===== src/rtl/battleship_pkg.sv =====
// battleship_pkg: shared cursor state encoding, orientation constants and ship length clamp.
package battleship_pkg;
  typedef enum logic [1:0] {HIDDEN, EDIT, PLACED} state_t;
  localparam logic HORIZ = 1'b0;
  localparam logic VERT = 1'b1;
  function automatic int clamp_len(input logic [2:0] len, input int max_len);
    return len == 3'd0 ? 1 : (int'(len) > max_len ? max_len : int'(len));
  endfunction
endpackage


===== src/rtl/btn_conditioner.sv =====
// btn_conditioner: 2-flop synchronizer, optional debounce (SHIP_CURSOR_DEBOUNCE_EN), one-cycle rising-edge pulse.
// The detector only arms once the button has been seen low, so a press held through reset never fires.
module btn_conditioner #(
  parameter int DEBOUNCE_CYCLES = 16
) (
  input  logic clk,
  input  logic reset,
  input  logic i_btn,
  output logic o_pulse
);
  logic [1:0] r_sync, r_vld;
  logic r_prev, r_armed, w_level;
`ifdef SHIP_CURSOR_DEBOUNCE_EN
  localparam int CNT_W = $clog2(DEBOUNCE_CYCLES + 1);
  logic [CNT_W-1:0] r_cnt;
  logic r_filt;
  always_ff @(posedge clk or posedge reset)
    if (reset) begin
      r_cnt <= '0;
      r_filt <= 1'b0;
    end else if (r_sync[1] == r_filt) r_cnt <= '0;
    else if (r_cnt == CNT_W'(DEBOUNCE_CYCLES - 1)) begin
      r_filt <= r_sync[1];
      r_cnt <= '0;
    end else r_cnt <= r_cnt + CNT_W'(1);
  assign w_level = r_filt;
`else
  assign w_level = r_sync[1];
`endif
  always_ff @(posedge clk or posedge reset)
    if (reset) begin
      r_sync <= '0;
      r_vld <= '0;
      r_prev <= 1'b0;
      r_armed <= 1'b0;
    end else begin
      r_sync <= {r_sync[0], i_btn};
      r_vld <= {r_vld[0], 1'b1};
      r_prev <= w_level;
      r_armed <= r_armed | (r_vld[1] & ~r_sync[1]);
    end
  assign o_pulse = w_level & ~r_prev & r_armed;
endmodule


===== src/rtl/ship_cursor_ctrl.sv =====
// ship_cursor_ctrl: button-driven ship anchor/orientation cursor with placement lock and packed cell bus.
// Debounce is enabled by defining SHIP_CURSOR_DEBOUNCE_EN.
module ship_cursor_ctrl
  import battleship_pkg::*;
#(
  parameter int GRID_W = 10,
  parameter int GRID_H = 10,
  parameter int MAX_LEN = 5,
  parameter int COORD_W = 4,
  parameter int DEBOUNCE_CYCLES = 16
) (
  input  logic                           clk,
  input  logic                           reset,
  input  logic                           btn_x,
  input  logic                           btn_y,
  input  logic                           btn_rot,
  input  logic                           btn_confirm,
  input  logic [2:0]                     ship_len,
  output logic [2*COORD_W*MAX_LEN-1:0]   positions,
  output logic                           vertical,
  output logic                           placed,
  output logic                           visible
);
  localparam int CW = 2 * COORD_W;
  localparam logic [COORD_W-1:0] ONE = COORD_W'(1);
  localparam logic [COORD_W-1:0] GW = COORD_W'(GRID_W);
  localparam logic [COORD_W-1:0] GH = COORD_W'(GRID_H);
  logic w_px, w_py, w_prot, w_pcf;
  btn_conditioner #(.DEBOUNCE_CYCLES(DEBOUNCE_CYCLES)) u_bx (.clk(clk), .reset(reset), .i_btn(btn_x), .o_pulse(w_px));
  btn_conditioner #(.DEBOUNCE_CYCLES(DEBOUNCE_CYCLES)) u_by (.clk(clk), .reset(reset), .i_btn(btn_y), .o_pulse(w_py));
  btn_conditioner #(.DEBOUNCE_CYCLES(DEBOUNCE_CYCLES)) u_br (.clk(clk), .reset(reset), .i_btn(btn_rot), .o_pulse(w_prot));
  btn_conditioner #(.DEBOUNCE_CYCLES(DEBOUNCE_CYCLES)) u_bc (.clk(clk), .reset(reset), .i_btn(btn_confirm), .o_pulse(w_pcf));
  state_t r_state, w_state;
  logic [COORD_W-1:0] r_x, r_y, r_len, w_x, w_y, w_len, w_hx, w_vy, w_lim_x, w_lim_y;
  logic r_vert, w_vert;
  assign w_hx = GW - r_len + ONE;
  assign w_vy = GH - r_len + ONE;
  assign w_lim_x = r_vert ? GW : w_hx;
  assign w_lim_y = r_vert ? w_vy : GH;
  always_comb begin
    w_state = r_state;
    w_x = r_x;
    w_y = r_y;
    w_vert = r_vert;
    w_len = r_len;
    case (r_state)
      HIDDEN:
        if (w_px | w_py | w_prot) begin
          w_state = EDIT;
          w_x = ONE;
          w_y = ONE;
          w_vert = HORIZ;
          w_len = COORD_W'(clamp_len(ship_len, MAX_LEN));
        end
      EDIT:
        if (w_pcf) w_state = PLACED;
        else if (w_prot) begin
          w_vert = ~r_vert;
          if (r_vert) w_x = r_x > w_hx ? w_hx : r_x;
          else w_y = r_y > w_vy ? w_vy : r_y;
        end
        else if (w_px) w_x = r_x >= w_lim_x ? ONE : r_x + ONE;
        else if (w_py) w_y = r_y >= w_lim_y ? ONE : r_y + ONE;
      PLACED:
        if (w_pcf) w_state = EDIT;
      default: w_state = HIDDEN;
    endcase
  end
  always_ff @(posedge clk or posedge reset)
    if (reset) begin
      r_state <= HIDDEN;
      r_x <= '0;
      r_y <= '0;
      r_len <= '0;
      r_vert <= HORIZ;
      vertical <= 1'b0;
      placed <= 1'b0;
      visible <= 1'b0;
    end else begin
      r_state <= w_state;
      r_x <= w_x;
      r_y <= w_y;
      r_len <= w_len;
      r_vert <= w_vert;
      vertical <= w_vert;
      placed <= w_state == PLACED;
      visible <= w_state != HIDDEN;
    end
  // Cells are built from next-state values so the bus updates in step with the anchor.
  for (genvar i = 0; i < MAX_LEN; i++) begin : g_cell
    localparam logic [COORD_W-1:0] OFS = COORD_W'(i);
    logic [CW-1:0] r_cell;
    always_ff @(posedge clk or posedge reset)
      if (reset) r_cell <= '0;
      else r_cell <= (w_state != HIDDEN && OFS < w_len) ? {w_y + (w_vert ? OFS : '0), w_x + (w_vert ? '0 : OFS)} : '0;
    assign positions[CW*i +: CW] = r_cell;
  end
endmodule

===== config.mk =====
export PLATFORM = ihp-sg13g2
export DESIGN_NAME = ship_cursor_ctrl
export DESIGN_NICKNAME = d
export VERILOG_FILES = /design/src/rtl/battleship_pkg.sv /design/src/rtl/btn_conditioner.sv /design/src/rtl/ship_cursor_ctrl.sv
export SDC_FILE = /design/constraint.sdc
export NUM_CORES = 1
export LEC_CHECK = 0
export BUFFER_PORTS_ARGS = -buffer_cell sg13g2_buf_4
export CAP_MARGIN = 20
export CORE_MARGIN = 20
export CORE_UTILIZATION = 61
export CTS_CLUSTER_DIAMETER = 50
export CTS_CLUSTER_SIZE = 7
export DETAILED_ROUTE_END_ITERATION = 7
export PLACE_DENSITY = 0.87
export SLEW_MARGIN = 40
export SYNTH_ARGS = -nofsm -noshare
export SYNTH_HDL_FRONTEND = slang
export SYNTH_SLANG_ARGS = --single-unit

===== constraint.sdc =====
create_clock -name clk -period 2.9 [get_ports clk]
set_clock_uncertainty 0.2 [all_clocks]
set_input_delay 0.435 -clock clk [delete_from_list [all_inputs] [get_ports clk]]
set_output_delay 0.435 -clock clk [all_outputs]
set_load 0.005 [all_outputs]

==> metrics.md, run 1 <==
| Metric | Value |
|---|---|
| DR WL/cell | `26.76 um` |
| Synth area leaders | `dfrbpq_1 56%, nor2_1 6.5%, o21ai_1 4.5%, a21oi_1 3.4%, a221oi_1 2.7%` |
| Pin count of the biggest net entering global routing | `17` |
| Gate Count Post-Synth | `380` |
| CP Data Required Time | `2.90 ns` |
| CP endpoint kind | `register` |
| Syn_area_per_cell | `17.06 um^2` |
| Vias in the first global route | `2,982` |
| Dpl hpwl | `9.374 mm` |
| Fmax | `412.5 MHz` |
| Area of the multi-input gates | `2547 um^2` |
| Post-CTS setup buffers | `0` |
| Worst slew pin tran | `0.5421 ns` |
| Pre-CTS setup slack | `0.5990 ns` |
| Yosys warns | `1` |
| Post-synth top area cell | `dfrbpq_1` |
| Final period utilization | `83.59%` |
| Critical path class | `register to register` |
| N_taps | `0` |
| Top routing layer in use | `Metal5` |
| Number of top-level pins | `52` |
| Antenna cell count | `0` |
| Vert. Die Dim | `143.1 um` |
| Core area | `10,100 um^2` |
| Post-Layout Cell Count | `471` |
| Max-fanout violation count | `1` |
| Global-route wire length before repair | `19.81 mm` |
| CTS Buffer Depth | `2` |
| CTS tree | `built` |
| Outcome | `finished with violations` |
| Die area | `20,470 um^2` |
| Iteration-0 DRC Markers | `232` |
| Area Overhead vs Synth | `20.44%` |
| GRT Resource Usage Total | `8.805%` |
| Failing checks | `max-fanout violations` |
| Startpoint Class | `register` |
| Number of fill cells in the layout | `417` |
| CP Data Arrival Time | `2.43 ns` |
| Min Tclk post-route | `2.424 ns` |
| Drt drc | `0` |
| Grt total ovfl | `0` |
| Max FO, Critical Path | `8` |
| Maximum vdd ir drop | `3.691 mV` |
| Routed wl Metal4 | `710 um` |
| CTS Hold Bufs | `9` |
| Sequential element share of the synthesized area | `55.94%` |
| Synthesized area | `6481 um^2` |
| Top-area cell type share of the netlist area | `55.94%` |
| Clk Latency, worst-skew pair | `0.33 ns` |
| Distinct cells, synth | `32` |
| Vias | `3,066` |
| Final Max Tran Viols | `0` |
| Fin Setup TNS | `0 ns` |
| Length of routed Metal3 wiring | `4.959 mm` |
| Slew margin rel. | `78.38%` |
| Rows | `26` |
| Placed Instances | `439` |
| Sequential Area | `3625 um^2` |
| Clk slew on worst S/H paths | `0.04 ns` |
| Metal2 wire length | `6.911 mm` |
| Final setup fails | `0` |
| Global placement routability congestion | `0.4961` |
| Antenna violations before repair | `0` |
| Nets@finish | `476` |
| Die W | `143.1 um` |
| HP Class | `register to register` |
| # clock sinks | `74` |
| PortBufs | `51` |
| CTS root buffer | `buf_4` |
| Post_cts resized | `0` |
| TritonCTS buffer count | `17` |
| Routed Antenna Nets | `0` |
| Starting density of the core | `64.20%` |
| Synth Register Bits | `74` |
| Vias per cell | `6.510` |
| Routed WL | `12.61 mm` |
| Maximum capacitance violations | `0` |
| CTS HTree Levels | `4` |
| Unrepaired setup endpoints after global routing | `no` |
| Proportion of layout cells with a drive suffix above 1 | `15.50%` |
| Final worst slack | `0.4758 ns` |
| P_leak | `201.3 nW` |
| Net Count, Synth | `389` |
| Fin. Hold Viols | `0` |
| Pwr/cell area | `437.1 nW/um^2` |
| Pre-Repair DR Iteration Count | `5` |
## synthesized netlist by cell type
cell type	n
dfrbpq_1	74
nor2_1	58
o21ai_1	32
inv_1	27
a21oi_1	24
nand2_1	20
nor3_1	15
and2_1	14
nand3_1	14
a21o_1	12
a221oi_1	12
xnor2_1	11
buf_1	9
nand2b_1	7
nand3b_1	7
xor2_1	7
nand4_1	6
nor2b_1	5
a22oi_1	4
buf_2	4
or3_1	3
mux2_1	2
nand2_2	2
nor4_1	2
or2_1	2
a21oi_2	1
and3_1	1
buf_16	1
inv_2	1
nor2_2	1
or4_1	1
tiehi	1
## cell families after synthesis
logic type | count (synthesis) | share of synthesized area (%)
other | 1 | 0.1120
buffers and inverters | 42 | 4.647
xor gates and xnor gates | 18 | 4.031
and+or+nand+nor | 158 | 20.94
DFF | 74 | 55.94
AOI/OAI and AO/OA | 85 | 13.77
muxes | 2 | 0.5599
## registers in the layout, indices dropped and copies added (netlist names)
signal and flops:
r_state 1, r_len 4, g_cell.r_cell 40, u_bc.r_armed 1, u_bc.r_vld 2, r_vert 1, visible 1, u_bx.r_prev 1
u_by.r_sync 2, u_bc.r_sync 2, u_bx.r_sync 2, u_bx.r_armed 1, u_by.r_prev 1, u_bc.r_prev 1, r_x 4, u_br.r_sync 2
placed 1, u_br.r_armed 1, r_y 4, u_br.r_prev 1, u_by.r_armed 1
## report_power, final
group | switching, mW | total, mW | internal (mW)
clock network | 0.265 | 0.687 | 0.421
registers | 0.101 | 1.76 | 1.66
logic | 0.569 | 0.962 | 0.393
## metrics by stage
stage               utilization, %  cell area, um^2  power, mW  hold WS, ns
floorplan                        -             6481      2.329     -0.01642
global placement             71.66             7234      2.676     -0.01552
detailed placement           71.66             7234      2.715     -0.01578
CTS                          77.32             7806      3.419      0.02288
global route                 77.32             7806      3.569      0.03188
finish                       77.32             7806      3.412      0.02089
## cell usage in the layout, fill, tap and decap left out, types with 9 or more instances in the layout
cell | Yosys | layout
nor2_1 | 58 | 58
a21oi_1 | 24 | 24
a221oi_1 | 12 | 12
a21o_1 | 12 | 12
buf_4 | 0 | 52
buf_8 | 0 | 16
nand3_1 | 14 | 14
and2_1 | 14 | 14
o21ai_1 | 32 | 32
nor3_1 | 15 | 15
nand2_1 | 20 | 20
xnor2_1 | 11 | 11
dfrbpq_1 | 74 | 74
inv_1 | 27 | 33
buf_1 | 9 | 22
dlygate4sd3_1 | 0 | 9
## path summary, 6_finish.rpt
path / from / end / slack [ns] / cells past startpoint
max in group asynchronous: reset / g_cell[1].r_cell[0] / 1.58 / 5
max: r_len[1] / g_cell[3].r_cell[7] / 0.48 / 10
min in group asynchronous: reset / g_cell[2].r_cell[7] / 0.37 / 3
min reg2reg: u_bx.r_sync[1] / u_bx.r_prev / 0.02 / 0
max reg2reg: r_len[1] / g_cell[3].r_cell[7] / 0.48 / 10
min: u_bx.r_sync[1] / u_bx.r_prev / 0.02 / 0
## worst max-delay path: stages, from the launching register on
cell,delay [ns]
dfrbpq_1,0.27
buf_1,0.21
a22oi_1,0.15
o21ai_1,0.13
a221oi_1,0.16
nor2_1,0.15
mux2_1,0.20
a221oi_1,0.38
o21ai_1,0.21
a21o_1,0.16
a21oi_1,0.06
## cell type report
type	instances	share of cell area, %
clock buffer	17	5.021
clock inverter	6	0.4184
inverter	28	1.976
multi-input combinational	263	32.64
sequential	74	46.44
tie	1	0.09298
timing repair buffer	82	13.41
## metal layers
metal / up-vias / GRT usage, %
Metal1: 1531 / -
Metal2: 1377 / 24.06
Metal3: 154 / 12.57
Metal4: 4 / 0
Metal5: - / 0
No activity file was read; power rests on OpenSTA's default activity.
==> inputs of run 2 (changes only) <==
CORE_UTILIZATION = 51   (was 61)
PLACE_DENSITY = 0.77   (was 0.87)
clock period = 2.1 ns   (was 2.9 ns; I/O delays follow)
==> metrics.md, run 2 (synthesized netlist as in run 1, its figures left out) <==
| Metric | Value |
|---|---|
| Die area | `23,330 um^2` |
| Dpl hpwl | `9.715 mm` |
| PortBufs | `51` |
| Post-Layout Cell Count | `510` |
| Startpoint Class | `register` |
| Rows | `29` |
| Final Max Tran Viols | `0` |
| Vert. Die Dim | `152.7 um` |
| Final hold slack | `0.02293 ns` |
| Failing checks | `max-fanout violations` |
| Antenna violations before repair | `0` |
| Maximum vdd ir drop | `10.47 mV` |
| Nets@finish | `515` |
| Top routing layer in use | `Metal5` |
| CP Data Arrival Time | `2.00 ns` |
| Clk Latency, worst-skew pair | `0.34 ns` |
| Final period utilization | `94.51%` |
| Pre-Repair DR Iteration Count | `5` |
| Final worst slack | `0.1152 ns` |
| Iteration-0 DRC Markers | `154` |
| Reg with most FFs | `g_cell.r_cell` |
| Pwr/cell area | `594.7 nW/um^2` |
| Clk slew on worst S/H paths | `0.04 ns` |
| Worst reg2reg path depth | `11` |
| Length of routed Metal3 wiring | `5.352 mm` |
| Global-route wire length before repair | `20.78 mm` |
| Critical Path, Cell by Cell | `a22oi_1, o21ai_1, a221oi_1, buf_1, o21ai_1, a21oi_1, a221oi_1, buf_2, nor4_1, xor2_1, nor2_1` |
| Metal2 wire length | `7.071 mm` |
| Critical path class | `register to register` |
| Maximum capacitance violations | `0` |
| Antenna cell count | `0` |
| Max incr delay on CP | `0.25 ns` |
| GRT Resource Usage Total | `7.750%` |
| N_taps | `0` |
| Global placement routability congestion | `0.4786` |
| Largest register FFs | `40` |
| Vias per cell | `6.220` |
| DR WL/cell | `25.58 um` |
| Min Tclk post-route | `1.985 ns` |
| Outcome | `finished with violations` |
| # clock sinks | `74` |
| Routed Antenna Nets | `0` |
| CTS tree | `built` |
| Final setup fails | `0` |
| Max-fanout violation count | `1` |
| Area Overhead vs Synth | `25.53%` |
| Slew margin rel. | `78.79%` |
| Worst slew pin tran | `0.5319 ns` |
| Crit-path slowest cell | `dfrbpq_1` |
| CP Data Required Time | `2.12 ns` |
| CP endpoint kind | `register` |
| Grt total ovfl | `0` |
| CTS Buffer Depth | `2` |
| CTS root buffer | `buf_4` |
| Placed inst area | `7448 um^2` |
| Drt drc | `0` |
| Most frequent cells in the layout | `73 x dfrbpq_1, 58 x nor2_1, 52 x buf_4` |
| Vias in the first global route | `3,144` |
| Proportion of layout cells with a drive suffix above 1 | `16.67%` |
| Routed wl Metal4 | `605 um` |
| Pin count of the biggest net entering global routing | `17` |
| Fin. Hold Viols | `0` |
| Hold Path Depth | `0` |
| Vias | `3,172` |
| Most common cell after layout, fill and taps aside | `dfrbpq_1` |
| Post-route design area | `8136 um^2` |
| Starting density of the core | `52.64%` |
| Routed WL | `13.05 mm` |
| Placed Instances | `466` |
| Pre-CTS setup slack | `0.03713 ns` |
| Core area | `12,310 um^2` |
| Number of top-level pins | `52` |
| HP Class | `register to register` |
| P_leak | `316.1 nW` |
| Fin util | `66.08%` |
| Die W | `152.7 um` |
| TritonCTS buffer count | `17` |
| Fmax | `503.8 MHz` |
| Max FO, Critical Path | `8` |
| CTS HTree Levels | `4` |
## run 2: cell types whose count changed in the layout (fill, tap and decap cells not counted)
| cell | change |
|---|---|
| buf_2 | +8 |
| dfrbpq_1 | -1 |
| nor2b_2 | +1 |
| buf_8 | +1 |
| dlygate4sd3_1 | +1 |
| and2_1 | -1 |
| dfrbpq_2 | +1 |
| and2_2 | +1 |
| nor2b_1 | -1 |
| buf_1 | +29 |
## run 2: routing by layer
metal	vias to the layer above	GRT usage, %
Metal5	-	0
Metal4	4	0
Metal3	115	11.55
Metal2	1439	20.57
Metal1	1614	-
## run 2: where the power goes
part	switching [mW]	internal, mW
Clock	0.387	0.583
Combinational	0.808	0.630
Sequential	0.135	2.30
## run 2: cell type report
class / instances / area, um^2
clock buffers: 17 / 391.9
flip-flops and latches: 74 / 3627
tie cells: 1 / 7.258
multi-input cells: 263 / 2553
clock inverters: 6 / 32.66
inverters: 28 / 154.2
repair buffers: 121 / 1370
fillers: 607 / 4177
## run 2: worst max-delay path: cells and delay by family, from the launching register on
kind	cells	cell delay, ns
AO/OA/AOI/OAI	6	0.73
buffers and inverters	2	0.27
AND/OR/NAND/NOR	2	0.27
flip-flops	1	0.25
XOR/XNOR	1	0.16
## run 2: repair_timing
action,4_1_cts,5_1_grt
setup endpoints to repair,0,20
hold buffers,10,0
setup buffers,0,11
gates resized for setup,0,4
hold endpoints to repair,10,0
## run 2: final timing paths
path	start	end	slack (ns)
setup / recovery	r_len[0]	g_cell[1].r_cell[7]	0.12
hold / removal	u_bc.r_sync[1]	u_bc.r_prev	0.02
setup reg to reg	r_len[0]	g_cell[1].r_cell[7]	0.12
hold reg to reg	u_bc.r_sync[1]	u_bc.r_prev	0.02
max in group asynchronous	reset	g_cell[4].r_cell[0]	1.05
min in group asynchronous	reset	u_br.r_sync[1]	0.11
## run 2: metrics by stage
step / power (mW) / TNS (ns)
after global routing: 5.079 / -0.01418
final: 4.838 / 0
after floorplan: 3.216 / 0
after global placement: 3.793 / 0
after detailed placement: 3.830 / 0
after CTS: 4.810 / 0
==> inputs of run 3 (changes only) <==
HOLD_SLACK_MARGIN = 0.12   (was unset)
==> metrics.md, run 3 (synthesized netlist as in run 1, its figures left out) <==
| Metric | Value |
|---|---|
| Number of top-level pins | `52` |
| Global placement routability congestion | `0.4786` |
| Die area | `23,330 um^2` |
| Die W | `152.7 um` |
| Pwr/cell area | `583.2 nW/um^2` |
| CTS root buffer | `buf_4` |
| N_taps | `0` |
| Min Tclk post-route | `2.010 ns` |
| Max FO, Critical Path | `8` |
| Reg2reg start | `r_len[1]` |
| Maximum vdd ir drop | `10.52 mV` |
| PortBufs | `51` |
| Outcome | `finished with violations` |
| Worst slew pin tran | `0.5182 ns` |
| Vias per cell | `6.243` |
| Fmax | `497.5 MHz` |
| Slew margin rel. | `79.33%` |
| Reg with most FFs | `g_cell.r_cell` |
| Dpl hpwl | `9.715 mm` |
| CP Data Arrival Time | `2.02 ns` |
| CTS tree | `built` |
| Vias | `3,284` |
| P_leak | `308.9 nW` |
| Final hold slack | `0.1341 ns` |
| Failing checks | `max-fanout violations` |
| Proportion of layout cells with a drive suffix above 1 | `17.87%` |
| Most frequent cells in the layout | `70 x dfrbpq_1, 57 x nor2_1, 56 x buf_1` |
| Antenna cell count | `0` |
| Maximum capacitance violations | `0` |
| GRT Resource Usage Total | `8.017%` |
| Worst setup path startpoint | `r_len[1]` |
| Fin. Hold Viols | `0` |
| Global-route wire length before repair | `21.41 mm` |
| Antenna violations before repair | `0` |
| Most common cell after layout, fill and taps aside | `dfrbpq_1` |
| Routed WL | `13.57 mm` |
| Nets@finish | `531` |
| Final setup fails | `0` |
| CTS HTree Levels | `4` |
| Final period utilization | `95.72%` |
| Metal2 wire length | `7.427 mm` |
| Routed wl Metal4 | `642 um` |
| Starting density of the core | `52.64%` |
| CP Data Required Time | `2.11 ns` |
| Length of routed Metal3 wiring | `5.484 mm` |
| TritonCTS buffer count | `17` |
| Pre-Repair DR Iteration Count | `4` |
| Largest register FFs | `40` |
| Clk slew on worst S/H paths | `0.03 ns` |
| Drt drc | `0` |
| Clk Latency, worst-skew pair | `0.34 ns` |
| Pin count of the biggest net entering global routing | `17` |
| # clock sinks | `74` |
| CP endpoint kind | `register` |
| DR WL/cell | `25.80 um` |
| HP Class | `register to register` |
| Power, Total | `4.889 mW` |
| Vert. Die Dim | `152.7 um` |
| Vias in the first global route | `3,235` |
| Core area | `12,310 um^2` |
| CTS Buffer Depth | `2` |
| Fin Setup TNS | `0 ns` |
| Critical path class | `register to register` |
| HP Start | `u_br.r_sync[1]` |
| Area Overhead vs Synth | `29.37%` |
| Grt total ovfl | `0` |
| Iteration-0 DRC Markers | `187` |
| Routed Antenna Nets | `0` |
| Final Max Tran Viols | `0` |
| Startpoint Class | `register` |
| Rows | `29` |
| Max-fanout violation count | `1` |
run 3: cell count changes in the layout (fill, tap and decap cells not counted), sizes merged:
cell,change
buf,+6
dlygate4sd3,+10
run 3: cell type report:
class / count / area [um^2]
clock buffers: 17 / 391.9
clock inverters: 6 / 32.66
fillers: 576 / 3928
inverters: 28 / 156.0
multi-input cells: 263 / 2580
flip-flops and latches: 74 / 3632
tie cells: 1 / 7.258
repair buffers: 137 / 1584
run 3: critical path, cell delays in order, from the launching register on:
cell and delay (ns):
dfrbpq_2 0.22, buf_8 0.10, nand2_1 0.03, a21oi_1 0.07, o21ai_1 0.16, buf_1 0.13, a21oi_2 0.09, or3_1 0.17
a221oi_1 0.24, buf_1 0.13, o21ai_1 0.07, buf_4 0.10, a21o_1 0.12, a21oi_1 0.06
run 3: final timing paths:
check | slack, ns | to | cells after the start
setup / recovery | 0.09 | g_cell[3].r_cell[7] | 13
hold / removal | 0.13 | u_br.r_prev | 1
setup reg to reg | 0.09 | g_cell[3].r_cell[7] | 13
hold reg to reg | 0.13 | u_br.r_prev | 1
max in group asynchronous | 0.65 | g_cell[4].r_cell[0] | 5
min in group asynchronous | 0.50 | u_br.r_sync[1] | 3
run 3: through the flow:
stage / cells / instance area [um^2] / setup WS (ns) / util (%)
2_1_floorplan: 380 / 6481 / 0.08934 / -
4_1_cts: 509 / 8199 / 0.02431 / 66.59
3_3_place_gp: 466 / 7448 / 0.1181 / 60.49
6_report: 526 / 8384 / 0.08980 / 68.10
3_5_place_dp: 466 / 7448 / 0.03713 / 60.49
5_1_grt: 526 / 8384 / -0.02165 / 68.10
run 3: report_power, final:
group | switching, mW | internal (mW) | total (mW)
combinational | 0.825 | 0.650 | 1.47
clock | 0.392 | 0.583 | 0.975
sequential | 0.138 | 2.30 | 2.44
run 3: per-layer routing:
layer   vias up  GRT usage (%)  share of wire, %
Metal4        4        0.03914               4.7
Metal5        -              0              0.11
Metal3      154          11.80                40
Metal1     1644              -                 -
Metal2     1482          21.43                55
run 3: what timing repair did:
item | CTS | global route
setup buffers | 0 | 17
hold buffers | 20 | 0
endpoints found under the hold margin | 22 | 0
gates resized for setup | 0 | 14
endpoints found under the setup margin | 0 | 21
